`src/rtl/mem_bus_arbiter.sv`:
```
// mem_bus_arbiter: two-master round-robin arbiter for the picorv32 native
// memory bus. Master 0 is the CPU core, master 1 the loader/debug port.
// The owner's request passes combinationally to the slave side; a grant
// holds until the transfer completes or the owner withdraws its request.
// Optional build macro ARB_TIMEOUT_EN adds a stall watchdog that force-
// completes a granted transfer after TIMEOUT_CYCLES cycles without s_ready.
module mem_bus_arbiter #(
   parameter int AW             = 32,
   parameter int DW             = 32,
   parameter int TIMEOUT_CYCLES = 255
) (
   input  logic            clk,
   input  logic            rst_n,
   input  logic            m0_valid,
   input  logic [AW-1:0]   m0_addr,
   input  logic [DW-1:0]   m0_wdata,
   input  logic [DW/8-1:0] m0_wstrb,
   output logic            m0_ready,
   output logic [DW-1:0]   m0_rdata,
   input  logic            m1_valid,
   input  logic [AW-1:0]   m1_addr,
   input  logic [DW-1:0]   m1_wdata,
   input  logic [DW/8-1:0] m1_wstrb,
   output logic            m1_ready,
   output logic [DW-1:0]   m1_rdata,
   output logic            s_valid,
   output logic [AW-1:0]   s_addr,
   output logic [DW-1:0]   s_wdata,
   output logic [DW/8-1:0] s_wstrb,
   input  logic            s_ready,
   input  logic [DW-1:0]   s_rdata,
   output logic [1:0]      grant,
   output logic            err
);

   typedef enum logic [1:0] {
      ST_IDLE = 2'd0,
      ST_OWN0 = 2'd1,
      ST_OWN1 = 2'd2
   } state_t;

   state_t r_state;
   state_t w_next;
   logic   r_last;      // 1 = master 1 was served last, 0 = master 0
   logic   w_set_last;
   logic   w_err;
   logic   w_timeout;

   if (TIMEOUT_CYCLES < 2) begin : g_bad_timeout
      $error("mem_bus_arbiter: TIMEOUT_CYCLES must be >= 2");
   end

`ifdef ARB_TIMEOUT_EN
   localparam int CW = $clog2(TIMEOUT_CYCLES);
   logic [CW-1:0] r_cnt;

   // Stall counter: restarts on every new grant, counts owner cycles without s_ready
   always_ff @(posedge clk or negedge rst_n) begin
      if (!rst_n)                 r_cnt <= '0;
      else if (r_state == ST_IDLE) r_cnt <= '0;
      else if (!s_ready)          r_cnt <= r_cnt + 1'b1;
   end

   // Fires in the cycle the count would reach the limit; a real s_ready wins
   assign w_timeout = (r_cnt == CW'(TIMEOUT_CYCLES - 1)) && !s_ready;
`else
   assign w_timeout = 1'b0;
`endif

   assign err = w_err;

   // State register; reset forces IDLE so all outputs drop asynchronously
   always_ff @(posedge clk or negedge rst_n) begin
      if (!rst_n) r_state <= ST_IDLE;
      else        r_state <= w_next;
   end

   // Round-robin history: only a completed (or timed-out) transfer updates it
   always_ff @(posedge clk or negedge rst_n) begin
      if (!rst_n)          r_last <= 1'b1;
      else if (w_set_last) r_last <= (r_state == ST_OWN1);
   end

   // Next-state decode and bus steering for the current owner
   always_comb begin
      w_next     = r_state;
      w_set_last = 1'b0;
      w_err      = 1'b0;
      grant      = 2'b00;
      s_valid    = 1'b0;
      s_addr     = '0;
      s_wdata    = '0;
      s_wstrb    = '0;
      m0_ready   = 1'b0;
      m0_rdata   = '0;
      m1_ready   = 1'b0;
      m1_rdata   = '0;
      case (r_state)
         ST_IDLE: begin
            if (m0_valid && m1_valid) w_next = r_last ? ST_OWN0 : ST_OWN1;
            else if (m0_valid)        w_next = ST_OWN0;
            else if (m1_valid)        w_next = ST_OWN1;
         end
         ST_OWN0: begin
            grant    = 2'b01;
            s_valid  = m0_valid;
            s_addr   = m0_addr;
            s_wdata  = m0_wdata;
            s_wstrb  = m0_wstrb;
            m0_ready = m0_valid && s_ready;
            m0_rdata = s_rdata;
            if (!m0_valid) begin
               w_next = ST_IDLE;
            end else if (s_ready) begin
               w_next     = ST_IDLE;
               w_set_last = 1'b1;
            end else if (w_timeout) begin
               m0_ready   = 1'b1;
               m0_rdata   = '0;
               w_err      = 1'b1;
               w_set_last = 1'b1;
               w_next     = ST_IDLE;
            end
         end
         ST_OWN1: begin
            grant    = 2'b10;
            s_valid  = m1_valid;
            s_addr   = m1_addr;
            s_wdata  = m1_wdata;
            s_wstrb  = m1_wstrb;
            m1_ready = m1_valid && s_ready;
            m1_rdata = s_rdata;
            if (!m1_valid) begin
               w_next = ST_IDLE;
            end else if (s_ready) begin
               w_next     = ST_IDLE;
               w_set_last = 1'b1;
            end else if (w_timeout) begin
               m1_ready   = 1'b1;
               m1_rdata   = '0;
               w_err      = 1'b1;
               w_set_last = 1'b1;
               w_next     = ST_IDLE;
            end
         end
         default: w_next = ST_IDLE;
      endcase
   end

endmodule
```
`config.mk`:
```
export PLATFORM = ihp-sg13g2
export DESIGN_NAME = mem_bus_arbiter
export DESIGN_NICKNAME = d
export VERILOG_FILES = /design/src/rtl/mem_bus_arbiter.sv
export SDC_FILE = /design/constraint.sdc
export NUM_CORES = 1
export LEC_CHECK = 0
export BUFFER_PORTS_ARGS = -buffer_cell sg13g2_buf_4
export CAP_MARGIN = 5
export CELL_PAD_IN_SITES_DETAIL_PLACEMENT = 1
export CELL_PAD_IN_SITES_GLOBAL_PLACEMENT = 2
export CORE_ASPECT_RATIO = 0.6
export CORE_MARGIN = 17
export CORE_UTILIZATION = 11
export CTS_CLUSTER_DIAMETER = 30
export DETAILED_ROUTE_END_ITERATION = 8
export PLACE_DENSITY = 0.95
export SLEW_MARGIN = 20
export SYNTH_ARGS = -nofsm -noshare
export SYNTH_HDL_FRONTEND = slang
export SYNTH_SLANG_ARGS = --single-unit
export TNS_END_PERCENT = 30
```
`constraint.sdc`:
```
create_clock -name clk -period 2.85 [get_ports clk]
set_input_delay 0.855 -clock clk [delete_from_list [all_inputs] [get_ports clk]]
set_output_delay 0.855 -clock clk [all_outputs]
set_load 0.01 [all_outputs]
```
==> impl_results.md, run 1 <==
* Outcome: finished clean
* Detail Route Antenna Nets at 0
* Netlist cell types at 18
* Filler cells at 1613
* Finish-stage setup viols at 0
* PortBufs at 309
* Family with the most delay on the worst path: buffers and inverters
* RSZ-0062 raised after global routing: false
* Max H-tree Level at 1
* Seq/Total Area, Yosys at 6.10%
* Worst-path maximum fanout at 8
* Tapcells at 0
* Cells after Synth at 248
* HP Class: reg -> reg
* Overall Power at 813 µW
* Die W at 225 µm
* Tot GR Track Use at 7.25%
* Metal3 usage at 12.2%
* CP Capture Type: output port
* Final Non-Filler Cells at 572
* Residual DRC count at 0
* WL final at 19000 µm
* Routed vias at 2743
* Mean Syn Cell Area at 9.73 µm²
* Mapped cell area at 2410 µm²
* Final TNS setup at 0 ps
* Antenna Cells at 0
* Max-fanout violation count at 0
* Syn_nets at 421
* Clock Latency Late Sink at 120 ps
* Slowest CP cell: dfrbpq_1
* Inserted Clock Buffers at 3
* PwrDens at 118 nW/µm²
* Switching power at 294 µW
* Crit path kind: reg -> out
* GRT Residual Overflow at 0
* Slew margin rel. at 90.5%
* Final Worst Setup Slack at 604 ps
* Crit Reg-Reg Startpoint: r_state[0]
* Metal4 Usage GRT at 0%
* Initial Utilization at 11.6%
* Sw Ratio at 36.2%
* CORE AREA at 20900 µm²
* Chip Area, Yosys at 2410 µm²
* Clk_skew at 0.225 ps
* Clock root cell: buf_8
* Ratio of cells with drive above 1 in the final layout at 55.9%
* Period utilisation layout at 78.8%
* 1st-pass router iterations at 4
* Final net count at 746
* Worst-Margin Slew at 237 ps
* Post-CTS setup buffer count at 0
* Crit path cell chain: nor2b_2 > buf_2 > buf_1 > buf_1 > a22oi_1 > inv_1 > buf_4
* Sequential power share at 8.3%
* Synth Warn # at 1
* Final Hold Viols at 0
* Routed vias/inst at 4.80
* Lkg Pwr at 896 nW
* WHS at 365 ps
* Final GP Congestion at 0.617
* Req. time, crit path at 2000 ps
* Worst endpoint data arrival time at 1390 ps
* First-pass GRT wire length at 27000 µm
* Post-DP HPWL at 17900 µm
* Crit. path cell count at 7
* Initial antenna violation count at 0
* Post-CTS Resized at 0
* DP Area at 6800 µm²
* Pint at 518 µW
* Largest net degree at the start of global routing at 9
* CP endpoint: s_addr[29]
* WL/cell at 33.2 µm
* Final max-slew violation count at 0
* Final Instance Area at 6880 µm²
* CP startpoint: r_state[0]
* Startpoint type of the worst setup path: flip-flop
* Top Usage Layer GRT: Metal2
* IO Count at 311
* Die Area at 33500 µm²
* Num rows at 29
* Fin util at 32.9%
* Fin crit period at 2250 ps
* Area Overhead vs Synth at 185%
* R2R depth at 3
* Sink Count at 3
* Metal2 usage at 17.4%
* Critical R2R Capture: r_last
* Pre-CTS setup slack at 720 ps
* Number of global-route vias before repair at 3137
* Clk pin slew, worst setup/hold paths at 20 ps
* Max Cap Violations at 0
* Combinational power share at 79.7%
* Most used cell, CP: buf_1
* Worst Path Buf+Inv at 5
* DP Cell Count at 568
* CTS tree: built
* Max rail drop VDD at 2.21 mV
* Die Ht at 149 µm
* CP peak stage delay at 260 ps
* R2r setup slk at 1960 ps
* Clock power share at 12.0%
* CTS Buffer Depth at 2
* F_max at 0.445 GHz
* Cts hold-fix bufs at 0
* Initial drt markers at 115
* Synth Register Bits at 3
worst register-to-register path, stage delays in order (launching register included):
cell and delay (ps):
dfrbpq_1 260, nor2b_2 240, and3_1 190, nand3b_1 80
Yosys cell counts:
library cell / instances / share of area, %
nor2b_2: 2 / 1.1
o21ai_1: 3 / 1.1
dfrbpq_1: 3 / 6.1
nand2_1: 4 / 1.2
nor3_1: 2 / 0.75
inv_1: 70 / 16
buf_16: 1 / 1.9
buf_8: 9 / 8.8
nand3b_1: 1 / 0.53
nand2b_1: 2 / 0.75
a22oi_1: 68 / 31
tielo: 1 / 0.30
nor2b_1: 1 / 0.38
and3_1: 1 / 0.53
buf_2: 13 / 4.9
buf_1: 2 / 0.60
and2_1: 64 / 24
a221oi_1: 1 / 0.60
power groups by stage:
stage | Clock, mW | Combinational, mW | Sequential, mW
floorplan | 0 | 0.245 | 0.0653
global placement | 0 | 0.636 | 0.0677
detailed placement | 0 | 0.653 | 0.0678
CTS | 0.0978 | 0.654 | 0.0677
global route | 0.100 | 0.699 | 0.0687
finish | 0.0976 | 0.648 | 0.0676
cells by family (layout without fill, tap and decap cells):
logic type | count (synthesis) | in the layout | share of synthesized area [%]
AO/OA/AOI/OAI | 72 | 72 | 32.3
flip-flops | 3 | 3 | 6.10
AND/OR/NAND/NOR | 77 | 77 | 29.3
other | 1 | 1 | 0.301
buffers and inverters | 95 | 419 | 32.0
registers in the layout, summed over array words and instances (netlist names):
signal   count
r_state      2
r_last       1
cells in the final DEF, fill, tap and decap left out, drive strengths merged:
cell type  Yosys  layout
and2          64      64
and3           1       1
tielo          1       1
o21ai          3       3
nand2b         2       2
a22oi         68      68
nand3b         1       1
nand2          4       4
buf           25     348
nor2b          3       3
inv           70      71
nor3           2       2
dfrbpq         3       3
a221oi         1       1
per-layer routing:
layer	vias up	part of all wire, %	wire, µm
Metal5	-	0	0
Metal4	0	0.34	64
Metal3	21	48	9040
Metal2	1272	52	9890
Metal1	1450	-	-
worst min-delay path by stage:
stage                    start          to  slack (ps)  cells after the start
global placement        r_last      r_last         350                      2
global route            r_last      r_last         400                      2
floorplan               r_last      r_last         310                      2
CTS                     r_last      r_last         370                      2
detailed placement  r_state[0]  r_state[1]         370                      1
finish              r_state[0]  r_state[1]         370                      1
area by class of cell:
type / instances / area, µm² / area share, %
Timing Repair Buffer: 345 / 4780 / 69.5
Multi-Input combinational cell: 149 / 1490 / 21.6
Clock buffer: 3 / 70.8 / 1.03
Tie cell: 1 / 7.26 / 0.106
Clock inverter: 1 / 5.44 / 0.0792
Sequential cell: 3 / 147 / 2.14
Inverter: 70 / 381 / 5.54
(Power assumes the default switching activity.)
==> run 2: changes to the inputs <==
CORE_UTILIZATION = 10   (was 11)
PLACE_DENSITY = 0.92   (was 0.95)
clock period = 2.01 ns   (was 2.85 ns; I/O delays follow)
==> impl_results.md, run 2 (same netlist as run 1, synthesis figures left out) <==
* Metal2 wire length at 10700 µm
* Tot GR Track Use at 6.71%
* Die Area at 36200 µm²
* Worst endpoint data arrival time at 1180 ps
* Clk_skew at 0.429 ps
* Max Cap Violations at 0
* Detail Route Antenna Nets at 0
* Clock root cell: buf_8
* WHS at 363 ps
* DP Area at 6870 µm²
* Switching power at 419 µW
* Final Hold Viols at 0
* WL final at 19300 µm
* RSZ-0062 raised after global routing: false
* Sw Ratio at 35.9%
* Fin crit period at 1780 ps
* Final TNS setup at 0 ps
* Startpoint type of the worst setup path: flip-flop
* Final Instance Area at 6950 µm²
* First-pass GRT wire length at 27100 µm
* Metal3 WL post-DR at 8520 µm
* CP Capture Type: output port
* Clk pin slew, worst setup/hold paths at 20 ps
* WL/cell at 33.3 µm
* Area Overhead vs Synth at 188%
* Slew margin rel. at 93.4%
* GRT Residual Overflow at 0
* Most common cell after layout, fill and taps aside: buf_4
* Routed vias/inst at 4.78
* Residual DRC count at 0
* F_max at 0.561 GHz
* Metal4 WL post-DR at 64 µm
* Outcome: finished clean
* Top Registers: r_state (2), r_last (1)
* CORE AREA at 23500 µm²
* Pint at 746 µW
* CTS Buffer Depth at 2
* Initial Utilization at 10.3%
* Final max-slew violation count at 0
* Fin util at 29.6%
* Max H-tree Level at 1
* Ratio of cells with drive above 1 in the final layout at 56.5%
* Tapcells at 0
* Top sig layer: Metal4
* Final GP Congestion at 0.621
* Num rows at 31
* Post-CTS Resized at 0
* Clock Latency Late Sink at 120 ps
* Initial drt markers at 128
* Worst-Margin Slew at 165 ps
* IO Count at 311
* Max rail drop VDD at 6.07 mV
* Sink Count at 3
* Cts hold-fix bufs at 0
* Commonest cells after routing, fill and taps aside: buf_4, inv_1, a22oi_1, and2_1, buf_1
* Die W at 235 µm
* Sequential power share at 8.2%
* Number of global-route vias before repair at 3077
* Final net count at 753
* Inserted Clock Buffers at 3
* Initial antenna violation count at 0
* Post-CTS setup buffer count at 0
* Combinational power share at 79.8%
* Post-DP HPWL at 18300 µm
* Lkg Pwr at 1050 nW
* PwrDens at 168 nW/µm²
* Top reg by flops: r_state
* Filler cells at 1824
* Worst-path maximum fanout at 7
* Req. time, crit path at 1410 ps
* Crit path kind: reg -> out
* Routed vias at 2767
* Finish-stage setup viols at 0
* Clock power share at 12.0%
* Max reg flops at 2
* Die Ht at 154 µm
* CTS tree: built
* Max-fanout violation count at 0
* Period utilisation layout at 88.6%
* HP Class: reg -> reg
* Largest net degree at the start of global routing at 9
* PortBufs at 309
* Antenna Cells at 0
* 1st-pass router iterations at 4
==> run 2: per-layer routing <==
metal | up-vias | global-route usage, %
Metal4 | 0 | 0
Metal3 | 8 | 10.6
Metal1 | 1467 | -
Metal5 | - | 0
Metal2 | 1292 | 17.0
==> run 2: stage by stage <==
stage / worst slack (ps) / std cells / power [mW]
CTS: 181 / 579 / 1.18
floorplan: 589 / 248 / 0.440
global placement: 382 / 575 / 1.02
finish: 228 / 579 / 1.17
detailed placement: 302 / 575 / 1.04
global route: 73.1 / 579 / 1.25
==> run 2: area by class of cell <==
cell class / instances / area (µm²) / area share (%)
Timing Repair Buffer: 352 / 4850 / 69.8
Sequential cell: 3 / 147 / 2.11
Multi-Input combinational cell: 149 / 1490 / 21.4
Tie cell: 1 / 7.26 / 0.104
Clock buffer: 3 / 70.8 / 1.02
Inverter: 70 / 381 / 5.48
Clock inverter: 1 / 5.44 / 0.0783
==> run 2: worst max-delay path, stage by stage, from the launching register on <==
cell	delay (ps)
dfrbpq_1	240
nor2b_2	200
buf_1	170
buf_1	190
a22oi_1	120
inv_1	50
buf_4	100
==> run 2: final timing paths <==
path / from / endpoint / slack, ps / cells after the start
max: r_state[1] / s_wdata[20] / 230 / 6
min in group asynchronous: rst_n / r_state[1] / 670 / 1
max reg2reg: r_state[0] / r_last / 1120 / 4
max in group asynchronous: rst_n / r_last / 1320 / 1
min reg2reg: r_last / r_last / 360 / 2
min: r_last / r_last / 360 / 2
==> run 2: power by group through the flow <==
| stage | Combinational [mW] | Sequential, mW | Clock, mW |
|---|---|---|---|
| floorplan | 0.347 | 0.0926 | 0 |
| global placement | 0.921 | 0.0948 | 0 |
| detailed placement | 0.943 | 0.0967 | 0 |
| CTS | 0.947 | 0.0957 | 0.140 |
| global route | 1.01 | 0.0970 | 0.144 |
| finish | 0.930 | 0.0958 | 0.140 |
==> run 3: changes to the inputs <==
CORE_MARGIN = 22   (was 17)
==> impl_results.md, run 3 (same netlist as run 1, synthesis figures left out) <==
* Outcome: finished clean
* Clock root cell: buf_8
* Die Ht at 164 µm
* Overall Power at 1.19 mW
* Die Area at 40200 µm²
* Startpoint type of the worst setup path: flip-flop
* 1st-pass router iterations at 4
* Initial antenna violation count at 0
* Ratio of cells with drive above 1 in the final layout at 56.5%
* Die W at 245 µm
* Worst-path maximum fanout at 8
* Finish-stage setup viols at 0
* First-pass GRT wire length at 28600 µm
* Clock Latency Late Sink at 120 ps
* Req. time, crit path at 1410 ps
* Area Overhead vs Synth at 189%
* WL/cell at 36.6 µm
* CP Capture Type: output port
* GRT Residual Overflow at 0
* WL final at 21000 µm
* Initial drt markers at 117
* Worst-Margin Slew at 171 ps
* Initial Utilization at 10.3%
* Lkg Pwr at 1060 nW
* Routed vias at 2796
* HP Class: reg -> reg
* Final TNS setup at 0 ps
* F_max at 0.537 GHz
* CTS Buffer Depth at 2
* Max Cap Violations at 0
* Final Non-Filler Cells at 575
* CORE AREA at 23500 µm²
* Inserted Clock Buffers at 3
* Crit path cell chain: nor2b_2 > buf_1 > buf_1 > a22oi_1 > inv_1 > buf_4
* Top reg by flops: r_state
* Final max-slew violation count at 0
* Detail Route Antenna Nets at 0
* Max H-tree Level at 1
* PortBufs at 309
* Crit path kind: reg -> out
* Post-CTS Resized at 0
* Sink Count at 3
* Most used cell, CP: buf_1
* Worst endpoint data arrival time at 1260 ps
* Num rows at 31
* Slew margin rel. at 93.2%
* Tapcells at 0
* Commonest cells after routing, fill and taps aside: buf_4, inv_1, a22oi_1, and2_1, buf_1
* Final GP Congestion at 0.621
* CTS tree: built
* Slowest CP cell: dfrbpq_1
* RSZ-0062 raised after global routing: false
* Max rail drop VDD at 3.01 mV
* Routed vias/inst at 4.86
* Final Hold Viols at 0
* Max-fanout violation count at 0
* Largest net degree at the start of global routing at 9
* Final Instance Area at 6980 µm²
* Top Registers: r_state (2), r_last (1)
* Final net count at 749
* Cts hold-fix bufs at 0
* Fin crit period at 1860 ps
* Post-CTS setup buffer count at 0
* PwrDens at 170 nW/µm²
* Max reg flops at 2
* Clk_skew at 0.173 ps
* Residual DRC count at 0
* Most common cell after layout, fill and taps aside: buf_4
* Post-DP HPWL at 19800 µm
* CP peak stage delay at 240 ps
* Number of global-route vias before repair at 3136
* Period utilisation layout at 92.6%
* Tot GR Track Use at 6.55%
* Clk pin slew, worst setup/hold paths at 20 ps
* IO Count at 311
* DP Cell Count at 571
* DP Area at 6900 µm²
* Antenna Cells at 0
==> run 3: cell count changes in the layout (fill, tap and decap cells not counted) <==
| cell | change |
|---|---|
| buf_2 | -7 |
| buf_8 | +4 |
| buf_1 | -2 |
| buf_4 | +1 |
==> run 3: power breakdown <==
| group | internal (mW) | switching (mW) |
|---|---|---|
| clock network | 0.111 | 0.0319 |
| registers | 0.0885 | 0.00759 |
| logic | 0.555 | 0.392 |
==> run 3: stage by stage <==
step	utilization [%]	setup slack, ps	hold slack [ps]
after global placement	29.4	339	337
after detailed placement	29.4	271	355
after floorplan	-	589	311
after CTS	29.8	132	360
final	29.8	148	351
after global routing	29.8	51.1	389
==> run 3: final timing paths <==
path | startpoint | cells after the start | slack (ps) | end
min | r_last | 2 | 350 | r_last
max reg2reg | r_state[0] | 5 | 980 | r_last
min reg2reg | r_last | 2 | 350 | r_last
max in group asynchronous | rst_n | 1 | 1320 | r_state[0]
max | r_state[1] | 6 | 150 | s_addr[19]
min in group asynchronous | rst_n | 1 | 670 | r_last
==> run 3: cell type report <==
type | count | area (µm²)
clock buffers | 3 | 70.8
clock inverters | 1 | 5.44
fillers | 1799 | 16500
inverters | 70 | 381
multi-input cells | 149 | 1490
flip-flops and latches | 3 | 147
tie cells | 1 | 7.26
repair buffers | 348 | 4880
==> run 3: worst max-delay path, delay by kind of cell (launching register included) <==
| family | cells | cell delay, ps |
|---|---|---|
| simple gates | 1 | 200 |
| compound gates | 1 | 130 |
| buf+inv | 4 | 570 |
| flops | 1 | 240 |
==> run 3: per-layer routing <==
metal / vias to the layer above / part of all wire (%) / GRT usage [%] / wire (µm)
Metal4: 0 / 0.94 / 0.0445 / 198
Metal3: 35 / 42 / 9.82 / 8860
Metal5: - / 0 / 0 / 0
Metal1: 1455 / - / - / -
Metal2: 1306 / 57 / 17.2 / 12000
